--- src/rtl/alu_arb_pkg.sv ---
`default_nettype none
// ============================================================================
// Module   : alu_arb_pkg
// Purpose  : Shared constants and types for the two-requester ALU arbiter:
//            FSM state encoding, ALU opcode values and the ALU width.
// Ports    : none (package)
// Revision : 1.0  initial release
// ============================================================================
package alu_arb_pkg;

  localparam int ALU_W = 16;

  localparam logic [1:0] S_IDLE = 2'd0;
  localparam logic [1:0] S_EXEC = 2'd1;
  localparam logic [1:0] S_RESP = 2'd2;

  localparam logic OP_ADD = 1'b1;
  localparam logic OP_SUB = 1'b0;

  typedef enum logic [1:0] {
    ST_IDLE = S_IDLE,
    ST_EXEC = S_EXEC,
    ST_RESP = S_RESP
  } arb_state_t;

endpackage
`default_nettype wire

--- src/rtl/alu_arbiter_alu.sv ---
`default_nettype none
// ============================================================================
// Module   : alu_arbiter_alu
// Purpose  : The shared two-operation ALU. Purely combinational, modulo
//            2^WIDTH arithmetic with no carry or overflow indication.
// Ports    : A, B   operands
//            Op     OP_ADD -> S = A + B, OP_SUB -> S = A - B
//            S      result
// Revision : 1.0  initial release
// ============================================================================
module alu_arbiter_alu
  import alu_arb_pkg::*;
#(
  parameter int WIDTH = ALU_W
) (
  input  logic [WIDTH-1:0] A,
  input  logic [WIDTH-1:0] B,
  input  logic             Op,
  output logic [WIDTH-1:0] S
);

  // Result is truncated to WIDTH bits, so wrap-around is silent.
  always_comb begin
    S = (Op == OP_ADD) ? (A + B) : (A - B);
  end

endmodule
`default_nettype wire

--- src/rtl/alu_arbiter.sv ---
`default_nettype none
// ============================================================================
// Module   : alu_arbiter
// Purpose  : Shares one ALU between two valid/ready requesters. Grants one
//            request at a time (round-robin or fixed priority), registers the
//            operands into the ALU, captures the result and returns it with
//            the id of the requester that issued it. One op per 3 cycles max.
// Ports    : clk, rst_n                clock, async active-low reset
//            req{0,1}_valid/_ready     request handshake (ready is comb.)
//            req{0,1}_a/_b/_op         operands and opcode (1 = add, 0 = sub)
//            rsp_valid/rsp_ready       response handshake
//            rsp_data, rsp_id          ALU result and originating requester
//            busy                      arbiter not idle
//            grant_cnt0/1              saturating grant counters (stats only)
// Config   : define ALU_ARB_STATS_EN to add the grant_cnt0/grant_cnt1 ports.
// Revision : 1.0  initial release
// ============================================================================
module alu_arbiter
  import alu_arb_pkg::*;
#(
  parameter int WIDTH = ALU_W,
  parameter int FAIR  = 1
) (
  input  logic             clk,
  input  logic             rst_n,
  input  logic             req0_valid,
  output logic             req0_ready,
  input  logic [WIDTH-1:0] req0_a,
  input  logic [WIDTH-1:0] req0_b,
  input  logic             req0_op,
  input  logic             req1_valid,
  output logic             req1_ready,
  input  logic [WIDTH-1:0] req1_a,
  input  logic [WIDTH-1:0] req1_b,
  input  logic             req1_op,
  output logic             rsp_valid,
  input  logic             rsp_ready,
  output logic [WIDTH-1:0] rsp_data,
  output logic             rsp_id,
`ifdef ALU_ARB_STATS_EN
  output logic [15:0]      grant_cnt0,
  output logic [15:0]      grant_cnt1,
`endif
  output logic             busy
);

  arb_state_t       r_state;
  arb_state_t       w_next_state;
  logic             r_last_grant;
  logic [WIDTH-1:0] r_op_a;
  logic [WIDTH-1:0] r_op_b;
  logic             r_op_op;
  logic             r_op_id;
  logic             w_pick1;
  logic             w_grant;
  logic [WIDTH-1:0] w_alu_s;

  // Requester 1 wins when it is the only one asking, or, in round-robin mode,
  // when requester 0 had the most recent grant.
  assign w_pick1 = req1_valid &&
                   (!req0_valid || ((FAIR != 0) && !r_last_grant));

  always_ff @(posedge clk or negedge rst_n) begin
    if (!rst_n) begin
      r_state <= ST_IDLE;
    end else begin
      r_state <= w_next_state;
    end
  end

  always_comb begin
    w_next_state = r_state;
    w_grant      = 1'b0;
    req0_ready   = 1'b0;
    req1_ready   = 1'b0;
    case (r_state)
      ST_IDLE: begin
        if (req0_valid || req1_valid) begin
          w_grant      = 1'b1;
          req0_ready   = !w_pick1;
          req1_ready   = w_pick1;
          w_next_state = ST_EXEC;
        end
      end
      ST_EXEC: begin
        w_next_state = ST_RESP;
      end
      ST_RESP: begin
        if (rsp_ready) begin
          w_next_state = ST_IDLE;
        end
      end
      default: begin
        w_next_state = ST_IDLE;
      end
    endcase
  end

  // Derived straight from the state so an asynchronous reset clears them
  // without waiting for a clock edge.
  assign rsp_valid = (r_state == ST_RESP);
  assign busy      = (r_state != ST_IDLE);

  always_ff @(posedge clk or negedge rst_n) begin
    if (!rst_n) begin
      r_op_a       <= '0;
      r_op_b       <= '0;
      r_op_op      <= 1'b0;
      r_op_id      <= 1'b0;
      r_last_grant <= 1'b1;
      rsp_data     <= '0;
      rsp_id       <= 1'b0;
    end else begin
      if (w_grant) begin
        r_op_a       <= w_pick1 ? req1_a  : req0_a;
        r_op_b       <= w_pick1 ? req1_b  : req0_b;
        r_op_op      <= w_pick1 ? req1_op : req0_op;
        r_op_id      <= w_pick1;
        r_last_grant <= w_pick1;
      end
      // Result and id are only written on leaving EXEC, so they stay stable
      // for the whole RESP phase regardless of backpressure.
      if (r_state == ST_EXEC) begin
        rsp_data <= w_alu_s;
        rsp_id   <= r_op_id;
      end
    end
  end

  alu_arbiter_alu #(
    .WIDTH (WIDTH)
  ) u_alu (
    .A  (r_op_a),
    .B  (r_op_b),
    .Op (r_op_op),
    .S  (w_alu_s)
  );

`ifdef ALU_ARB_STATS_EN
  always_ff @(posedge clk or negedge rst_n) begin
    if (!rst_n) begin
      grant_cnt0 <= '0;
      grant_cnt1 <= '0;
    end else if (w_grant) begin
      if (!w_pick1 && (grant_cnt0 != 16'hFFFF)) begin
        grant_cnt0 <= grant_cnt0 + 16'd1;
      end
      if (w_pick1 && (grant_cnt1 != 16'hFFFF)) begin
        grant_cnt1 <= grant_cnt1 + 16'd1;
      end
    end
  end
`endif

endmodule
`default_nettype wire

--- config.mk ---
export PLATFORM = ihp-sg13g2
export DESIGN_NAME = alu_arbiter
export DESIGN_NICKNAME = d
export VERILOG_FILES = /design/src/rtl/alu_arb_pkg.sv /design/src/rtl/alu_arbiter_alu.sv /design/src/rtl/alu_arbiter.sv
export SDC_FILE = /design/constraint.sdc
export NUM_CORES = 1
export LEC_CHECK = 0
export BUFFER_PORTS_ARGS = -buffer_cell sg13g2_buf_1
export CORE_MARGIN = 20
export CORE_UTILIZATION = 50
export DETAILED_ROUTE_END_ITERATION = 10
export PLACE_DENSITY = 0.75
export SLEW_MARGIN = 20
export SYNTH_ARGS = -nofsm -noshare
export SYNTH_HDL_FRONTEND = slang
export SYNTH_SLANG_ARGS = --single-unit
--- constraint.sdc ---
create_clock -name clk -period 3.4 [get_ports clk]
set_input_delay 0.68 -clock clk [delete_from_list [all_inputs] [get_ports clk]]
set_output_delay 0.68 -clock clk [all_outputs]
set_load 0.05 [all_outputs]
# --- Word-level counts from Yosys, hierarchy flattened ---
# Cells that the tools add are included.
op_classes:
  mux: 13
  reduce_logical: 9
  n_eq_ne: 4
  add_sub_neg: 2
op_table:
  columns: ["operator", "n"]
  rows:
  - ["$mux W16", 3]
  - ["$add A16 B16 Y16", 1]
  - ["$sub A16 B16 Y16", 1]
  - ["$mux W1", 7]
  - ["$pmux W2 S3", 1]
  - ["$mux W2", 2]
  - ["$logic_not A1 Y1", 3]
  - ["$eq A2 B1 Y1 const B", 1]
  - ["$eq A2 B2 Y1 const B", 1]
  - ["$logic_not A2 Y1", 1]
  - ["$logic_or A1 B1 Y1", 2]
  - ["$ne A2 B1 Y1 const B", 1]
  - ["$ne A2 B2 Y1 const B", 1]
  - ["$reduce_and A2 Y1", 1]
  - ["$reduce_bool A2 Y1", 1]
  - ["$logic_and A1 B1 Y1", 1]
totals:
  register_bits: 54
  out_inout_bits: 21

# --- Longest topological paths before layout ---
# Gate-level depths: netlist (run 1).
depth:
  ltp_word: 6
  mapped_depth: 14

# --- Modules after synthesis ---
# A second synthesis (run 1) with hierarchy kept.
unflattened:
  hier_cells: 463
  hier_area_um2: 6956.1
modules_own_cells:
  columns: ["mod", "area_per_inst_um2", "n_inst", "cells_each"]
  rows:
  - ["alu_arbiter", 4842.4, 1, 255]
  - ["alu_arbiter_alu", 2113.7, 1, 208]

# --- Least setup slack after synthesis (run 1) ---
# Ideal clock, no wire load.
synth_path:
  kind: "input to output"
  from: "in req0_valid"
  to: "out req0_ready"
  path_stages: 6
  slack_ns: 1.238
  n_path_buf: 3
  arrival_ns: 1.482
  path_cell_list: "nand2b_1 -> and2_1 -> buf_1 -> nor2_1 -> buf_1 -> buf_1"
synth_via:
  elab_chain_cells: 6
  word_cells_on_any_way: 7
  classes_between: "mux: 2; reduce/logical: 5"
synth_rtl:
  columns: ["item", "line", "source"]
  rows:
  - ["start, declared", "alu_arbiter.sv:26", "input logic req0_valid,"]
  - ["$logic_not A1 Y1", "alu_arbiter.sv:61", "(!req0_valid || ((FAIR != 0) && !r_last_grant));"]
  - ["$logic_or A1 B1 Y1", "alu_arbiter.sv:61", null]
  - ["$logic_and A1 B1 Y1", "alu_arbiter.sv:60", "assign w_pick1 = req1_valid &&"]
  - ["$logic_not A1 Y1", "alu_arbiter.sv:80", "req0_ready = !w_pick1;"]
  - ["$mux W1 *", "alu_arbiter.sv:78", "if (req0_valid || req1_valid) begin"]
  - ["$mux W1 *", "alu_arbiter.sv:76", "case (r_state)"]
  - ["end, declared", "alu_arbiter.sv:27", "output logic req0_ready,"]
# Mark *: on every way between the ends. The rest lies on a longest branch, timed or not.

# --- Final worst setup path (run 1) ---
layout_path:
  from: "in req1_valid"
  to: "out req0_ready"
layout_via:
  elab_chain_cells: 4
  word_cells_on_any_way: 5
  classes_between: "mux: 2; reduce/logical: 3"
layout_rtl:
  columns: ["item", "line", "source"]
  rows:
  - ["start, declared", "alu_arbiter.sv:31", "input logic req1_valid,"]
  - ["$logic_and A1 B1 Y1", "alu_arbiter.sv:60", null]
  - ["$logic_not A1 Y1", "alu_arbiter.sv:80", null]
  - ["$mux W1 *", "alu_arbiter.sv:78", null]
  - ["$mux W1 *", "alu_arbiter.sv:76", null]
# Marks and branches as above.

==> results by group, run 1 <==
Floorplanning
  • Total core area: 12400 um^2
  • Die height: 153 um
  • Cell Rows: 29
  • Die X: 153 um
  • Initial core utilization: 51.8%
  • TAP cells: 0
  • I/O pin count: 92
  • Die area: 23500 um^2

Setup path
  • Crit path DAT: 1.65 ns
  • Critical path launch point type: input port
  • Worst Path Max Fanout: 7
  • Slowest-stage cell, CP: buf_1
  • Required @ worst endpoint: 2.72 ns
  • WP buf/inv: 3
  • Setup Crit Path Kind: in -> out
  • Max incr delay on CP: 0.28 ns
  • Most frequent cell on the critical path: buf_1
  • Crit-path leading delay family: buffers and inverters
  • Crit path capture type: output pin
  • CP cell instances: buf_1, nor2_1, or2_1, buf_1, nor2_1, buf_1

Job
  • Max-cap violations: 0

Clocking
  • Clock root cell: buf_4
  • Hold_buf cts: 0
  • Post-CTS Setup Bufs: 0
  • TritonCTS Buffers: 9
  • CTS clock-pin slew for the worst setup and hold paths: 0.05 ns
  • # H-tree levels: 3
  • CTS max path bufs: 2
  • Worst skew pair latency: 0.24 ns
  • Cts repair resizes: 0
  • CTS sink cnt: 54
  • CTS tree: done

Synthesis
  • Top-count cell post-synth: o21ai_1
  • Post-Syn Nets: 506
  • Yosys top cell area share: 41.3%
  • Area contributors post-synth: dfrbpq_1 (41%), o21ai_1 (10%), xnor2_1 (7.9%)
  • Count of cell types in the netlist: 36
  • YS warnings: 1
  • Post-Syn Instances: 435
  • Area leader, netlist: dfrbpq_1
  • Syn Std Cell Area: 6400 um^2
  • #FFs+latches synth: 54
  • Commonest cells post-synth: o21ai_1 (71), dfrbpq_1 (54), nand2_1 (48)
  • Register area share after synthesis: 41.3%
  • Avg Cell Area, Syn: 14.7 um^2
  • Synth Flop Type: dfrbpq_1

Routing
  • DR iter-0 viols: 128
  • DRT Wirelength: 12700 um
  • WL/cell: 23.8 um
  • First drt pass iteration count: 4
  • DRC Markers: 0
  • Metal2 WL: 6490 um
  • DR WL Metal4: 271 um
  • Metal3 WL: 5940 um
  • Vias per Instance: 6.05
  • DRT antenna net count: 0
  • Routed via count: 3243

Layout
  • Final net count: 607
  • Diode count: 0
  • Fill cells: 712
  • Synth-to-layout area growth: 11.1%
  • Share of layout cells above drive strength 1: 3.54%

Outcome
  • Status: finished clean

STA
  • RSZ-0062 raised after global routing: false
  • Achievable Freq: 428 MHz
  • Part of the cycle the worst path needs: 68.6%
  • Worst slew pin tran: 0.343 ns
  • Worst Hold Slack: 0.283 ns
  • Final hold viol count: 0
  • Pins over their fanout limit: 0
  • Slew HR: 86.3%
  • Clk_skew: 0.00683 ns
  • Setup_tns: 0 ns
  • Slew Viols, Final: 0
  • Setup WS post-layout: 1.07 ns
  • Setup Viol. Count Final: 0
  • Crit path time final: 2.33 ns

Global routing
  • Initial antenna violation count: 0
  • Grt ovf: 0
  • Total Routing Usage GR: 7.30%
  • Vias in the first global route: 3251
  • First-pass GRT wire length: 19900 um
  • Largest net degree at the start of global routing: 9

Place
  • GPL Wtd Cong: 0.574
  • DPL Wire Length: 10600 um
  • Setup WS pre-CTS: 1.06 ns
  • Port bufs: 91

Hold path
  • Worst hold path class: reg -> reg
layer usage:
| layer | up-vias | track usage (%) | part of all wire (%) |
|---|---|---|---|
| Metal1 | 1733 | - | - |
| Metal2 | 1446 | 17.9 | 51 |
| Metal3 | 62 | 12.0 | 47 |
| Metal4 | 2 | 0 | 2.1 |
| Metal5 | - | 0 | 0.35 |
path summary, 6_finish.rpt:
kind                        startpoint            to  slack, ns  cells after the start
max                         req1_valid    req0_ready       1.07                      6
min                        rsp_data[6]   rsp_data[6]       0.28                      2
max reg2reg                  r_op_b[1]  rsp_data[13]       1.21                     11
min reg2reg                rsp_data[6]   rsp_data[6]       0.28                      2
max in group asynchronous        rst_n     r_op_a[4]       1.89                      4
min in group asynchronous        rst_n  rsp_data[14]       0.73                      1
worst min-delay path, stage by stage (launching register included):
cell and delay, ns:
dfrbpq_1 0.18, nand2_1 0.04, o21ai_1 0.04
layout by cell type, fill, tap and decap left out, drive strengths merged, types with 2 or more instances in the layout:
| cell type | Yosys | layout |
|---|---|---|
| or2 | 4 | 4 |
| buf | 30 | 129 |
| nor4 | 5 | 5 |
| mux2 | 9 | 9 |
| a21o | 7 | 7 |
| nor2b | 4 | 4 |
| a21oi | 26 | 26 |
| a221oi | 3 | 3 |
| nor2 | 28 | 28 |
| and2 | 16 | 16 |
| or4 | 2 | 2 |
| a22oi | 21 | 21 |
| o21ai | 71 | 71 |
| nand2 | 49 | 49 |
| inv | 25 | 27 |
| xor2 | 8 | 8 |
| xnor2 | 35 | 35 |
| nand4 | 7 | 7 |
| nand3 | 10 | 10 |
| dfrbpq | 54 | 54 |
| nor3 | 8 | 8 |
| nand2b | 9 | 9 |
layout make-up:
type	instances	area (um^2)	area share [%]
flip-flops and latches	54	2650	37.2
clock buffers	9	131	1.84
multi-input cells	326	3320	46.7
clock inverters	2	10.9	0.153
inverters	25	136	1.91
repair buffers	120	871	12.2
cell families after synthesis:
logic type / count (synthesis) / synth area share [%]
buf+inv: 55 / 6.83
mux: 9 / 2.55
xor+xnor: 43 / 9.75
compound gates: 128 / 19.5
simple gates: 146 / 20.0
flops: 54 / 41.3
flip-flops by register name, summed over array words and instances, names as in the netlist:
signal	count
r_last_grant	1
r_op_op	1
r_op_a	16
rsp_id	1
r_op_id	1
r_state	2
rsp_data	16
r_op_b	16
through the flow:
| stage | instances | area (um^2) | utilization, % |
|---|---|---|---|
| 3_5_place_dp | 525 | 6970 | 56.4 |
| 3_3_place_gp | 525 | 6970 | 56.4 |
| 6_report | 536 | 7110 | 57.5 |
| 2_1_floorplan | 435 | 6400 | - |
| 5_1_grt | 536 | 7110 | 57.5 |
| 4_1_cts | 536 | 7110 | 57.5 |
Power of run 1 is not shown: default switching activity piles up to over one toggle a cycle in this logic, so the estimate is an artifact.
==> run 2, diff against run 1 <==
Settings changed: PLACE_DENSITY 0.75 to 0.78.
Clock period 3.4 ns to 2 ns, I/O delays scaled along.
==> run 2 against run 1 <==
Against the previous run: routed wire length up 0.76%; via count up 1.9%; cell count up 3.2%; non-clock buffer count up 17; worst hold slack about the same; flip-flop and latch count unchanged; critical path depth up 7; setup slack worse by 0.95 ns; core utilization up 1.6 points; largest cell class unchanged.
==> results by group, run 2 (synthesized netlist as in run 1, its figures left out) <==
Clocking
  • Worst skew pair latency: 0.24 ns
  • CTS sink cnt: 54
  • TritonCTS Buffers: 9
  • CTS max path bufs: 2
  • Hold_buf cts: 0
  • Clock root cell: buf_4
  • # H-tree levels: 3
  • CTS tree: done
  • CTS clock-pin slew for the worst setup and hold paths: 0.05 ns

Global routing
  • Total Routing Usage GR: 7.15%
  • Grt ovf: 0
  • First-pass GRT wire length: 19400 um
  • Initial antenna violation count: 0
  • Largest net degree at the start of global routing: 9
  • Vias in the first global route: 3256

Floorplanning
  • TAP cells: 0
  • Die height: 153 um
  • Initial core utilization: 51.8%
  • Die area: 23500 um^2
  • Total core area: 12400 um^2
  • I/O pin count: 92
  • Cell Rows: 29
  • Die X: 153 um

Setup path
  • Critical path launch point type: flip-flop
  • Setup Crit Path Kind: reg -> reg
  • Worst reg2reg endpoint: rsp_data[14]
  • Required @ worst endpoint: 2.10 ns
  • R2R depth: 13
  • Worst Path Max Fanout: 8
  • Crit path capture type: flip-flop
  • FF-to-FF Start: r_op_b[0]
  • Register-to-register setup slack: 0.12 ns
  • Crit path DAT: 1.99 ns

Layout
  • Multi-input gate area in the final layout: 3360 um^2
  • Most frequent cells in the layout: buf_1 (131), o21ai_1 (71), dfrbpq_1 (52)
  • Diode count: 0
  • Biggest regs: r_op_a (16), r_op_b (16), rsp_data (16)
  • Area occupied by registers: 2650 um^2
  • Share of layout cells above drive strength 1: 5.61%
  • Design area: 7310 um^2
  • Final net count: 624
  • Layout Cells excl Fill: 553
  • Commonest non-fill, non-tap cell in the layout: buf_1
  • Fill cells: 683
  • Synth-to-layout area growth: 14.1%

STA
  • Setup WS post-layout: 0.119 ns
  • Setup_tns: 0 ns
  • Clk_skew: 0.00702 ns
  • Crit path time final: 1.88 ns
  • Setup Viol. Count Final: 0
  • Worst slew pin tran: 0.268 ns
  • Part of the cycle the worst path needs: 94.0%
  • Pins over their fanout limit: 0
  • Final hold viol count: 0
  • Slew Viols, Final: 0
  • Achievable Freq: 532 MHz
  • Slew HR: 89.3%

Routing
  • First drt pass iteration count: 4
  • DRC Markers: 0
  • Routed via count: 3304
  • DRT Wirelength: 12800 um
  • Vias per Instance: 5.97
  • DR WL Metal4: 389 um
  • DR iter-0 viols: 225
  • Metal2 WL: 6580 um
  • DRT antenna net count: 0
  • Metal3 WL: 5870 um
  • WL/cell: 23.2 um

Place
  • DPL Wire Length: 10500 um
  • Placed Area: 7040 um^2
  • Setup WS pre-CTS: -0.0000366 ns
  • Post-Place Cells: 532
  • Port bufs: 91
  • GPL Wtd Cong: 0.557

Hold path
  • Worst Hold Path Cells: 2
  • Worst hold path class: reg -> reg
  • Hold Crit Start: rsp_data[11]
  • Hold Path End: rsp_data[11]

Outcome
  • Status: finished clean

Job
  • Max-cap violations: 0
-- run 2: layer usage --
metal / share of wire [%] / track usage [%]
Metal3: 46 / 11.7
Metal5: 0 / 0
Metal4: 3.0 / 0
Metal2: 51 / 17.5
-- run 2: layout make-up --
| type | count | area share (%) |
|---|---|---|
| repair buffers | 137 | 14.0 |
| flip-flops and latches | 54 | 36.2 |
| clock buffers | 9 | 1.79 |
| multi-input cells | 326 | 45.9 |
| inverters | 25 | 1.86 |
| clock inverters | 2 | 0.149 |
-- run 2: how the worst max path moves through the flow --
stage	start	end	slack (ns)	cells past startpoint
2_1_floorplan	r_op_b[0]	rsp_data[15]	0.22	13
3_3_place_gp	r_op_b[0]	rsp_data[15]	0.08	11
3_5_place_dp	r_op_b[1]	rsp_data[15]	-0.00004	11
4_1_cts	r_op_b[1]	rsp_data[15]	0.07	12
5_1_grt	r_op_b[0]	rsp_data[13]	-0.02	13
6_report	r_op_b[0]	rsp_data[14]	0.12	13
-- run 2: repair_timing --
| item | in CTS | in global routing |
|---|---|---|
| setup buffers | 1 | 9 |
| resized for setup | 0 | 8 |
| pin swaps | 1 | 12 |
| gates cloned | 0 | 0 |
| setup endpoints to repair | 2 | 5 |
-- run 2: critical path, cell delays in order (launching register included) --
cell and delay [ns]:
dfrbpq_2 0.24, nor2_2 0.07, o21ai_1 0.16, buf_1 0.12, a21oi_2 0.06, nor4_2 0.14, a221oi_1 0.12, o21ai_1 0.17
nand3_1 0.12, buf_4 0.11, a22oi_1 0.14, nor3_2 0.08, xnor2_1 0.12, o21ai_1 0.10
-- run 2: stage by stage --
| stage | util, % | hold slack [ns] |
|---|---|---|
| 2_1_floorplan | - | 0.282 |
| 3_3_place_gp | 57.0 | 0.269 |
| 3_5_place_dp | 57.0 | 0.275 |
| 5_1_grt | 59.1 | 0.295 |
| 4_1_cts | 58.2 | 0.288 |
| 6_report | 59.1 | 0.283 |
Power of run 2 is left out for the same reason.
==> run 3, diff against run 2 <==
Settings changed: ABC_AREA set to 1, CORE_UTILIZATION 50 to 49, PLACE_DENSITY 0.78 to 0.79.
==> run 3 against run 2 <==
Against the previous run: the run now ends with setup timing unresolved; area after synthesis decreased by 12%; flip-flop and latch count unchanged; synthesized cell count decreased by 8.7%; non-clock buffer count increased by 27; worst hold slack improved by 0.017 ns; clock-buffer cell count unchanged; first-iteration DRC count decreased by 53%; critical path type unchanged; critical endpoint is now rsp_data[15].
==> results by group, run 3 <==
Setup path
  • Register-to-register setup slack: -0.08 ns
  • FF-to-FF Start: r_op_b[0]
  • R2R depth: 20
  • Crit path DAT: 2.20 ns
  • Required @ worst endpoint: 2.12 ns
  • Crit path capture type: flip-flop
  • Critical path launch point type: flip-flop
  • Crit. Startpoint: r_op_b[0]
  • Worst Path Max Fanout: 3
  • Setup Crit Path Kind: reg -> reg

Hold path
  • Worst Hold Path Cells: 2
  • Hold Crit Start: rsp_data[14]
  • Worst hold path class: reg -> reg

STA
  • Worst slew pin tran: 0.287 ns
  • Final hold viol count: 0
  • Setup_tns: -0.186 ns
  • Slew HR: 88.6%
  • Clk_skew: 0.00884 ns
  • RSZ-0062 raised after global routing: true
  • Setup WS post-layout: -0.0799 ns
  • Pins over their fanout limit: 0
  • Setup Viol. Count Final: 3
  • Slew Viols, Final: 0
  • Achievable Freq: 481 MHz
  • Part of the cycle the worst path needs: 104%
  • Crit path time final: 2.08 ns

Layout
  • Final Core Density: 63.5%
  • Synth-to-layout area growth: 23.1%
  • Fill cells: 581
  • Layout Cells excl Fill: 559
  • Diode count: 0
  • Biggest regs: r_op_a (16), r_op_b (16), rsp_data (16)
  • Most frequent cells in the layout: buf_1 (159), nand2_1 (98), dfrbpq_1 (51)
  • Commonest non-fill, non-tap cell in the layout: buf_1
  • Share of layout cells above drive strength 1: 8.05%
  • Final net count: 630

Synthesis
  • Post-Syn Nets: 468
  • Count of cell types in the netlist: 25
  • Syn Std Cell Area: 5630 um^2
  • Commonest cells post-synth: nand2_1 (99), dfrbpq_1 (54), inv_1 (41)
  • Yosys top cell area share: 47.0%
  • Avg Cell Area, Syn: 14.2 um^2
  • Register area share after synthesis: 47.0%
  • Synth Flop Type: dfrbpq_1
  • Top-count cell post-synth: nand2_1
  • YS warnings: 1
  • Area contributors post-synth: dfrbpq_1 (47%), nand2_1 (13%), xnor2_1 (6.2%)
  • #FFs+latches synth: 54
  • Post-Syn Instances: 397
  • Area leader, netlist: dfrbpq_1

Floorplanning
  • Die area: 21700 um^2
  • TAP cells: 0
  • I/O pin count: 92
  • Total core area: 10900 um^2
  • Initial core utilization: 51.6%
  • Die X: 147 um
  • Cell Rows: 27
  • Die height: 147 um

Global routing
  • Metal4 Use GR: 0.150%
  • Grt ovf: 0
  • Metal3 Resource Use GR: 12.1%
  • Metal2 Track Usage GR: 19.2%
  • Total Routing Usage GR: 7.66%
  • Vias in the first global route: 3008
  • Initial antenna violation count: 0
  • First-pass GRT wire length: 18700 um
  • Largest net degree at the start of global routing: 9
  • Busiest grt layer: Metal2

Clocking
  • CTS sink cnt: 54
  • Hold_buf cts: 0
  • CTS tree: done
  • Clock root cell: buf_4
  • Worst skew pair latency: 0.24 ns
  • # H-tree levels: 3
  • CTS max path bufs: 2
  • CTS clock-pin slew for the worst setup and hold paths: 0.05 ns
  • TritonCTS Buffers: 9

Place
  • GPL Wtd Cong: 0.577
  • Post-Place Cells: 528
  • Port bufs: 91
  • DPL Wire Length: 10000 um

Outcome
  • Failing checks: setup timing
  • Status: finished, violations left

Routing
  • Routed via count: 3016
  • First drt pass iteration count: 4
  • WL/cell: 21.6 um
  • DR iter-0 viols: 106
  • Vias per Instance: 5.40
  • DRC Markers: 0
  • DRT Wirelength: 12100 um
  • DRT antenna net count: 0

Job
  • Max-cap violations: 0
==> run 3: final cells by class <==
class                   instances  area (um^2)  share of cell area, %
multi-input cells             286         2660                   38.3
flip-flops and latches         54         2650                   38.2
repair buffers                164         1230                   17.7
inverters                      44          256                   3.69
clock buffers                   9          131                   1.88
clock inverters                 2         10.9                  0.157
==> run 3: routing by layer <==
layer	vias up	part of all wire, %	wire (um)
Metal1	1652	-	-
Metal2	1306	53	6360
Metal3	58	45	5410
Metal4	0	2.7	330
Metal5	-	0	0
==> run 3: timing repair <==
item,4_1_cts,5_1_grt
resized for setup,8,3
setup buffers,13,7
hold endpoints to repair,0,0
endpoints found under the setup margin,3,5
cloned,0,0
pin swaps,16,10
==> run 3: metrics by stage <==
| stage | hold slack, ns | cell area [um^2] | setup WS (ns) |
|---|---|---|---|
| detailed placement | 0.285 | 6610 | -0.117 |
| CTS | 0.300 | 6870 | -0.0669 |
| floorplan | 0.280 | 5630 | 0.00329 |
| global route | 0.307 | 6930 | -0.294 |
| global placement | 0.286 | 6610 | 0.0168 |
| finish | 0.300 | 6930 | -0.0799 |
==> run 3: cell families (layout without fill, tap and decap cells) <==
group	count (synthesis)	count (layout)	share of synthesized area [%]
mux	1	1	0.322
buf+inv	57	219	6.35
flops	54	54	47.0
compound gates	72	72	12.5
simple gates	183	183	26.1
xor+xnor	30	30	7.73
==> run 3: critical path, cell delays in order, from the launching register on <==
cell      delay (ns)
dfrbpq_2        0.20
nor2_2          0.09
nand3_1         0.10
o21ai_1         0.14
and2_1          0.13
o21ai_1         0.07
a21oi_2         0.08
o21ai_1         0.10
a21oi_2         0.11
buf_1           0.09
nand4_1         0.12
nand2_1         0.07
xnor2_1         0.08
nand2_1         0.05
nor2b_1         0.13
nand3_1         0.15
nand2_2         0.06
nand2_2         0.05
nand2_2         0.03
nand3_1         0.06
nand2_1         0.04
==> run 3: final timing paths <==
kind,endpoint
max,rsp_data[15]
min,rsp_data[14]
max reg2reg,rsp_data[15]
min reg2reg,rsp_data[14]
max in group asynchronous,r_op_a[13]
min in group asynchronous,r_op_a[9]
Power of run 3 is left out for the same reason.
